File: src/rtl/fifo_pkg.sv
// rtl/fifo_pkg.sv - shared sizing defaults and pointer/count width helpers for sync_fifo8
package fifo_pkg;

    localparam int FIFO_WIDTH = 8;
    localparam int FIFO_DEPTH = 8;

    localparam int FIFO_PTR_W = $clog2(FIFO_DEPTH);
    localparam int FIFO_CNT_W = $clog2(FIFO_DEPTH + 1);

    function automatic int ptr_bits(input int depth);
        return $clog2(depth);
    endfunction

    function automatic int cnt_bits(input int depth);
        return $clog2(depth + 1);
    endfunction

endpackage

File: src/rtl/fifo_ram.sv
// rtl/fifo_ram.sv - DEPTH x WIDTH storage, synchronous write, asynchronous read
module fifo_ram
    import fifo_pkg::*;
#(
    parameter int WIDTH = FIFO_WIDTH,
    parameter int DEPTH = FIFO_DEPTH,
    parameter int AW    = ptr_bits(DEPTH)
) (
    input  logic             clk,
    input  logic             we,
    input  logic [AW-1:0]    waddr,
    input  logic [WIDTH-1:0] wdata,
    input  logic [AW-1:0]    raddr,
    output logic [WIDTH-1:0] rdata
);

    // Contents are intentionally not reset; the controller's count gates validity.
    logic [WIDTH-1:0] mem [DEPTH];

    always_ff @(posedge clk) begin
        if (we) begin
            mem[waddr] <= wdata;
        end
    end

    assign rdata = mem[raddr];

endmodule

File: src/rtl/sync_fifo8.sv
// rtl/sync_fifo8.sv - first-word fall-through synchronous FIFO with sticky overflow flag
module sync_fifo8
    import fifo_pkg::*;
#(
    parameter int WIDTH = FIFO_WIDTH,
    parameter int DEPTH = FIFO_DEPTH
) (
    input  logic                         clk,
    input  logic                         reset,
    input  logic [WIDTH-1:0]             in_data,
    input  logic                         in_valid,
    output logic                         in_ready,
    output logic [WIDTH-1:0]             out_data,
    output logic                         out_valid,
    input  logic                         out_ready,
    output logic [$clog2(DEPTH+1)-1:0]   count,
    output logic                         overflow
);

    localparam int PW = ptr_bits(DEPTH);
    localparam int CW = cnt_bits(DEPTH);

    logic [PW-1:0] wr_ptr;
    logic [PW-1:0] rd_ptr;
    logic          push;
    logic          pop;
    logic          full;

    // Handshake flags come only from registered occupancy, never from in_valid.
    assign full      = (count == CW'(DEPTH));
    assign in_ready  = !full;
    assign out_valid = (count != '0);
    assign push      = in_valid && in_ready;
    assign pop       = out_valid && out_ready;

    fifo_ram #(
        .WIDTH (WIDTH),
        .DEPTH (DEPTH),
        .AW    (PW)
    ) u_ram (
        .clk   (clk),
        .we    (push),
        .waddr (wr_ptr),
        .wdata (in_data),
        .raddr (rd_ptr),
        .rdata (out_data)
    );

    always_ff @(posedge clk or posedge reset) begin
        if (reset) begin
            wr_ptr   <= '0;
            rd_ptr   <= '0;
            count    <= '0;
            overflow <= 1'b0;
        end else begin
            // Power-of-two depth lets the pointers wrap by plain overflow.
            if (push) begin
                wr_ptr <= wr_ptr + PW'(1);
            end
            if (pop) begin
                rd_ptr <= rd_ptr + PW'(1);
            end
            case ({push, pop})
                2'b10:   count <= count + CW'(1);
                2'b01:   count <= count - CW'(1);
                default: count <= count;
            endcase
            if (in_valid && full) begin
                overflow <= 1'b1;
            end
        end
    end

endmodule

File: config.mk
export PLATFORM = asap7
export DESIGN_NAME = sync_fifo8
export DESIGN_NICKNAME = d
export VERILOG_FILES = /design/src/rtl/fifo_pkg.sv /design/src/rtl/fifo_ram.sv /design/src/rtl/sync_fifo8.sv
export SDC_FILE = /design/constraint.sdc
export NUM_CORES = 1
export LEC_CHECK = 0
export BUFFER_PORTS_ARGS = -buffer_cell BUFx2_ASAP7_75t_R
export CAP_MARGIN = 10
export CORE_MARGIN = 1
export CORE_UTILIZATION = 55
export CORNER = BC
export DETAILED_ROUTE_END_ITERATION = 6
export MAX_ROUTING_LAYER = M5
export PLACE_DENSITY = 0.75
export SLEW_MARGIN = 15
export SYNTH_ARGS = -nofsm -noshare
export SYNTH_HDL_FRONTEND = slang
export SYNTH_SLANG_ARGS = --single-unit
File: constraint.sdc
# times in ps, capacitances in fF
create_clock -name clk -period 392 [get_ports clk]
set_input_delay 78.4 -clock clk [delete_from_list [all_inputs] [get_ports clk]]
set_output_delay 78.4 -clock clk [all_outputs]
set_load 5 [all_outputs]
* Word level (Yosys, flattened, before mapping) *
Memory sizes are Yosys's and may differ from the RTL's.
Index checks and enable logic that the tools add are counted.

storage, ports and cells
  bits in registers = 11
  bits in writable memories = 64
  bits of input ports = 12
  output and inout port bits = 15
  word-level logic and storage cells = 21
  memories kept = 1

memories
  memory     words  width  rd ports  clocked after Yosys merged registers in  write ports  RTL line        source
  u_ram.mem  8      8      1         0                                        1            fifo_ram.sv:18  logic [WIDTH-1:0] mem [DEPTH];

operators by class
  add/subtract/negate cells = 4
  equality and inequality tests = 3
  muxes and demuxes = 3
  reduce and logical (&&, ||, !) cells = 6

operators with widths
  operator                                          count
  case mux 4 bit (2 select lines)                   1
  adder 3 x 1 -> 3 bit, second input constant       2
  adder 4 x 1 -> 4 bit, second input constant       1
  == test 4 bit, second input constant              1
  nonzero test 4 bit                                1
  subtractor 4 x 1 -> 4 bit, second input constant  1
  logical AND 1 bit                                 3
  == test 2 x 1 -> 1 bit, second input constant     1
  == test 2 bit, second input constant              1
  two-way mux 1 bit                                 2
  nonzero test 2 bit                                1
  zero test 1 bit                                   1

* Longest topological paths before layout *
Gate-level depths: netlist of the first run.

  word-level depth = 5
  mapped depth = 9

* Modules after synthesis *
A second synthesis of the first run with hierarchy kept.

unflattened totals
  cell total of the unflattened synthesis = 399
  area, all modules = 52.328 sq um

modules (own cells, without submodules)
  module      instances  cells an instance  area each (sq um)  sequential area each (sq um)
  fifo_ram    1          337                43.478             18.662
  sync_fifo8  1          62                 8.850              4.170

* Least setup slack after synthesis of the first run *
No wires, ideal clock.

  path kind = flip-flop to output port
  start = register rd_ptr[1]
  end = output out_data[0]
  data arrival time = 171.0 ps
  required time = 313.6 ps
  setup slack = 142.6 ps
  stages on the path, launching flop included = 7
  buffers on the path = 2
  cell sequence = DFFASRHQNx1 -> BUFx2 -> INVx1 -> BUFx2 -> OA211x2 -> OR3x1 -> OA21x2

between the ends
  word-level cells in the longest chain between the ends = 1

RTL lines
  what                    RTL line          source
  from (decl)             sync_fifo8.sv:24  logic [PW-1:0] rd_ptr;
  from (signal assigned)  sync_fifo8.sv:61  rd_ptr <= rd_ptr + PW'(1);
  memory (8 x 8 bit)      n/a
  to (decl)               sync_fifo8.sv:13  output logic [WIDTH-1:0] out_data,

No other way between the ends.

* Final worst setup path of the first run *
  start = register rd_ptr[0]
  end = output out_data[7]

Same word-level chain as after synthesis.

==> flow_summary.json, run 1 <==
{
  "wire_per_inst_um": 1.843,
  "syn_area_um2": 53.52,
  "tns_ps": 0,
  "cp_data_arrival_time_ps": 246,
  "syn_avg_cell_area_um2": 0.1331,
  "design_area_um2": 55.97,
  "peakVddDrop_v": 0.009521,
  "hold_path_class": "register to register",
  "cts_max_path_buffers": 2,
  "cts.sinks": 75,
  "vias": 3322,
  "synthCells": 402,
  "max_freq_ghz": 3.082,
  "cp-start-kind": "register",
  "die_area_um2": 140.8,
  "drive_gt1_share_pct": 30.52,
  "yosys-top-cells-count": "64 x DFFHQNx1, 52 x NAND2x1, 43 x NOR2x1",
  "n_antenna_cell": 0,
  "post-cts-setup-buffers": 0,
  "synthAdderAreaFrac_pct": 0.3814,
  "switching_share_pct": 36.68,
  "post_dp_cell_area_um2": 54.27,
  "cts_buffers": 9,
  "powerDensity_nw_per_um2": 30990,
  "core_area_um2": 95.53,
  "outcome": "finished, final reports clean",
  "cts_hold_buf": 0,
  "finalMaxSlewViolations": 0,
  "skew_ps": 4.619,
  "post-place-ws_ps": 122.0,
  "yosys_register_bits": 75,
  "synth_compound_area_share_pct": 22.94,
  "rr_worst_depth": 8,
  "ant_nets": 0,
  "power_leakage_nw": 31.90,
  "synth_comb_area_leader": "compound AO/OA/AOI/OAI gates",
  "rrSetupSlack_ps": 149,
  "gp_congestion": 0.6444,
  "insertion_delay_ps": 47,
  "yosys.area.top_type": "DFFHQNx1",
  "die_y_um": 11.86,
  "synth-simple-area-share_pct": 21.19,
  "grt_pass1_vias": 3054,
  "grt_usage_pct": 11.17,
  "yosys.area.top_type_share_pct": 34.87,
  "start_util_pct": 56.03,
  "area_growth_pct": 4.577,
  "critPathCaptureType": "primary output",
  "worst-path-max-fanout": 19,
  "hold_ws_ps": 39.32,
  "synth_ff_type": "DFFHQNx1",
  "ctsResizeCount": 0,
  "drc_errors": 0,
  "root_buffer": "BUFx2",
  "drv_cap": 0,
  "ys_types": 26,
  "die_w_um": 11.86,
  "hold_violations": 0,
  "critPathKind": "register to primary output",
  "yosys-top-cells-area": "DFFHQNx1 35%, NAND2x1 8.5%, DFFASRHQNx1 7.8%",
  "num-nets-final": 435,
  "routed_wl_um": 918,
  "required_ps": 314,
  "htree_levels": 3,
  "setup_slack_ps": 67.53,
  "async_reset_ff_share_pct": 14.67,
  "fin_crit_sh_pct": 82.77,
  "cellInternalPower_mw": 1.098,
  "regToRegStartpoint": "count[0]",
  "rsz0062_at_grt": "false",
  "path_clk_slew_ps": 28,
  "yosysMostFrequentCell": "DFFHQNx1",
  "endpoint": "out_data[7]",
  "critical_path.startpoint": "rd_ptr[0]",
  "gr-total-overflow": 0,
  "rows": 36,
  "grt_max_degree": 35,
  "synth_warnings": 1,
  "finalCoreUtilization_pct": 58.59,
  "worst_r2r_endpoint": "count[2]",
  "cts_tree": "built",
  "synth_seq_area_share_pct": 42.66,
  "seq_power_share_pct": 39.1,
  "tightest_slew_ps": 118.0,
  "comb_power_share_pct": 49.4,
  "p_clk_share_pct": 11.4,
  "period_needed_ps": 324.5,
  "net-switching-power_uw": 636.4,
  "via_per_inst": 6.671,
  "ios": 27,
  "grt_pass1_wl_um": 1495,
  "drtIter0Drc": 83,
  "relSlewSlack_pct": 63.12,
  "portBuffers": 26,
  "dp_hpwl_um": 647.2,
  "synth_xor_area_share_pct": 2.098,
  "dr.pass1.iters": 3,
  "finalSetupViolations": 0
}
## kinds of logic (layout without fill, tap and decap cells)
kind of cell | count (synthesis) | after routing
other cells | 1 | 11
fa+ha+maj | 1 | 1
buf+inv | 69 | 83
xor+xnor | 7 | 7
compound gates | 121 | 121
flops | 75 | 75
simple gates | 128 | 128
## layout make-up
class / count / area (um^2)
sequential: 75 / 22.83
tie: 11 / 0.4811
fill: 491 / 39.56
clock buffer: 15 / 1.706
timing repair buffer: 29 / 2.158
multi-input combinational: 257 / 24.95
tap: 72 / 2.100
inverter: 39 / 1.750
## power by group through the flow
stage	clock, mW	combinational (mW)	sequential (mW)
after floorplan	0	0.815	0.667
after global placement	0	0.851	0.692
after detailed placement	0	0.856	0.692
after CTS	0.199	0.859	0.679
after global routing	0.208	0.896	0.689
final	0.198	0.858	0.679
## critical path, stage by stage, from the launching register on
cell and delay [ps]:
DFFASRHQNx1 46, BUFx3 27, INVx1 28, OA211x2 37, AO21x1 16, OA21x2 17
BUFx2 19
## stage by stage
| stage | instances | total power, mW |
|---|---|---|
| floorplan | 412 | 1.482 |
| global route | 498 | 1.793 |
| finish | 498 | 1.735 |
| detailed placement | 483 | 1.548 |
| global placement | 483 | 1.543 |
| CTS | 498 | 1.738 |
## metal layers
layer | vias up | routed length (um) | track usage, % | part of all wire [%]
M1 | 1344 | - | - | -
M4 | 29 | 74 | 1.803 | 8.1
M2 | 1789 | 395 | 21.30 | 43
M5 | 0 | 20 | 2.530 | 2.2
M6 | 0 | 0 | - | 0
M3 | 160 | 428 | 16.30 | 47
M7 | - | 0 | - | 0
## sequential cells by signal (all words and copies together) (netlist names)
register and cells:
wr_ptr 3, u_ram.mem 64, rd_ptr 3, overflow 1, count 4
## cells in the final DEF, fill, tap and decap left out, drive strengths merged
cell type,count
AOI21,1
AND3,5
FA,1
OA211,24
XNOR2,7
OA21,34
OAI21,11
AO21,51
BUF,44
DFFHQN,64
OR2,8
OR3,10
AND4,5
INV,39
TIEHI,11
AND2,1
OR4,4
NAND2,52
DFFASRHQN,11
NOR2,43
## how the worst min path moves through the flow
stage,startpoint,to,slack [ps],depth (start not counted)
2_1_floorplan,overflow,overflow,36,1
3_3_place_gp,overflow,overflow,37,1
3_5_place_dp,overflow,overflow,39,1
4_1_cts,overflow,overflow,39,1
5_1_grt,reset,count[0],41,2
6_report,overflow,overflow,39,1
(Power assumes the default switching activity.)
==> run 2, diff against run 1 <==
==> constraint.sdc (replaced) <==
# times in ps, capacitances in fF
create_clock -name clk -period 318 [get_ports clk]
set_input_delay 63.6 -clock clk [delete_from_list [all_inputs] [get_ports clk]]
set_output_delay 63.6 -clock clk [all_outputs]
set_load 5 [all_outputs]
==> flow_summary.json, run 2 (same netlist as run 1, synthesis figures left out) <==
{
  "skew_ps": 3.491,
  "grt_usage_pct": 10.63,
  "p_clk_share_pct": 12.1,
  "rows": 36,
  "cp_data_arrival_time_ps": 245,
  "required_ps": 254,
  "regArea_um2": 22.83,
  "relSlewSlack_pct": 63.78,
  "mostFrequentLayoutCell": "DFFHQNx1",
  "rrSetupSlack_ps": 75,
  "largest_reg_flops": 64,
  "comb_power_share_pct": 48.9,
  "grt_pass1_vias": 3020,
  "nFillCells": 549,
  "die_w_um": 11.86,
  "gr-total-overflow": 0,
  "period_needed_ps": 308.2,
  "final_cell_mix": "64 x DFFHQNx1, 52 x NAND2x1, 43 x NOR2x1",
  "finalMaxSlewViolations": 0,
  "drc_errors": 0,
  "worst-path-max-fanout": 42,
  "num-nets-final": 434,
  "powerDensity_nw_per_um2": 38380,
  "drv_cap": 0,
  "core_area_um2": 95.53,
  "cts_hold_buf": 0,
  "cts_tree": "built",
  "finalSetupViolations": 0,
  "grt_max_degree": 43,
  "dr.pass1.iters": 4,
  "root_buffer": "BUFx2",
  "seq_power_share_pct": 39.0,
  "routed_wl_um": 896,
  "tightest_slew_ps": 115.9,
  "wl_m3_um": 419,
  "wl_m4_um": 63,
  "dp_hpwl_um": 610,
  "switching_share_pct": 36.61,
  "hold_ws_ps": 27.85,
  "start_util_pct": 56.03,
  "tns_ps": 0,
  "ios": 27,
  "portBuffers": 26,
  "htree_levels": 3,
  "slowest_stage": "DFFASRHQNx1",
  "grt_pass1_wl_um": 1429,
  "hold_path_class": "input pin to async pin",
  "critPathKind": "register to primary output",
  "post-cts-setup-buffers": 0,
  "drive_gt1_share_pct": 30.35,
  "die_area_um2": 140.8,
  "ctsResizeCount": 0,
  "fin_crit_sh_pct": 96.91,
  "peakVddDrop_v": 0.01152,
  "rsz0062_at_grt": "false",
  "wire_per_inst_um": 1.803,
  "cts_max_path_buffers": 2,
  "wl_m2_um": 387,
  "via_per_inst": 6.769,
  "worstPathCellList": "BUFx3, NAND2x1, OA211x2, OR3x1, OA21x2, BUFx2",
  "path_clk_slew_ps": 26,
  "vias": 3364,
  "cts.sinks": 75,
  "insertion_delay_ps": 47,
  "rr_worst_depth": 8,
  "multi_input_comb_area_um2": 24.95,
  "hold_violations": 0,
  "critPathCaptureType": "primary output",
  "cellInternalPower_mw": 1.362,
  "largestRegisters": "u_ram.mem: 64 flops, count: 4 flops",
  "drtIter0Drc": 119,
  "power_leakage_nw": 31.99,
  "cp-start-kind": "register",
  "n_antenna_cell": 0,
  "net-switching-power_uw": 786.7,
  "ant_nets": 0,
  "cts_buffers": 9,
  "gp_congestion": 0.5963,
  "max_freq_ghz": 3.245,
  "slowest_delay_ps": 46,
  "regMostFlops": "u_ram.mem",
  "die_y_um": 11.86,
  "area_growth_pct": 4.631,
  "outcome": "finished, final reports clean"
}
==> run 2: cell types whose count changed in the layout (fill, tap and decap cells not counted), sizes merged <==
| cell | previous run | this run |
|---|---|---|
| INV | 39 | 41 |
| BUF | 44 | 41 |
==> run 2: final cells by class <==
type                    count  share of cell area [%]
inverters                  39                   3.124
clock buffers              13                   2.994
well taps                  72                   3.749
clock inverters             2                  0.2603
multi-input cells         257                   44.55
flip-flops and latches     75                   40.77
tie cells                  11                  0.8592
repair buffers             28                   3.697
==> run 2: critical path: cells and delay by family (launching register included) <==
kind	cells	cell delay, ps
flip-flops	1	46
AND/OR/NAND/NOR	2	33
buffers and inverters	2	59
AO/OA/AOI/OAI	2	43
==> run 2: worst paths after layout <==
path                               end       from
setup / recovery           out_data[6]  rd_ptr[0]
hold / removal                overflow      reset
setup reg to reg              count[2]   count[0]
hold reg to reg               overflow   overflow
max in group asynchronous    rd_ptr[0]      reset
min in group clk              overflow   in_valid
==> run 2: per-stage QoR <==
| stage | power, mW | util, % | instance area (um^2) | setup WS [ps] | instances |
|---|---|---|---|---|---|
| after floorplan | 1.827 | - | 53.96 | 83.35 | 412 |
| after global placement | 1.894 | 56.72 | 54.18 | 70.10 | 482 |
| after detailed placement | 1.902 | 56.72 | 54.18 | 69.26 | 482 |
| after CTS | 2.152 | 58.62 | 56.00 | 14.76 | 497 |
| after global routing | 2.215 | 58.62 | 56.00 | 4.221 | 497 |
| final | 2.149 | 58.62 | 56.00 | 9.841 | 497 |
==> run 2: per-layer routing <==
| layer | GRT usage (%) | part of all wire [%] | vias to the layer above |
|---|---|---|---|
| M7 | - | 0 | - |
| M6 | - | 0 | 0 |
| M5 | 3.133 | 2.9 | 0 |
| M4 | 1.454 | 7.0 | 23 |
| M3 | 15.56 | 47 | 171 |
| M2 | 19.79 | 43 | 1829 |
| M1 | - | - | 1341 |
==> run 2: power groups by stage <==
stage	registers [mW]	clock network, mW	logic, mW
floorplan	0.822	0	1.00
global placement	0.853	0	1.04
detailed placement	0.854	0	1.05
CTS	0.839	0.261	1.05
global route	0.850	0.273	1.09
finish	0.838	0.259	1.05
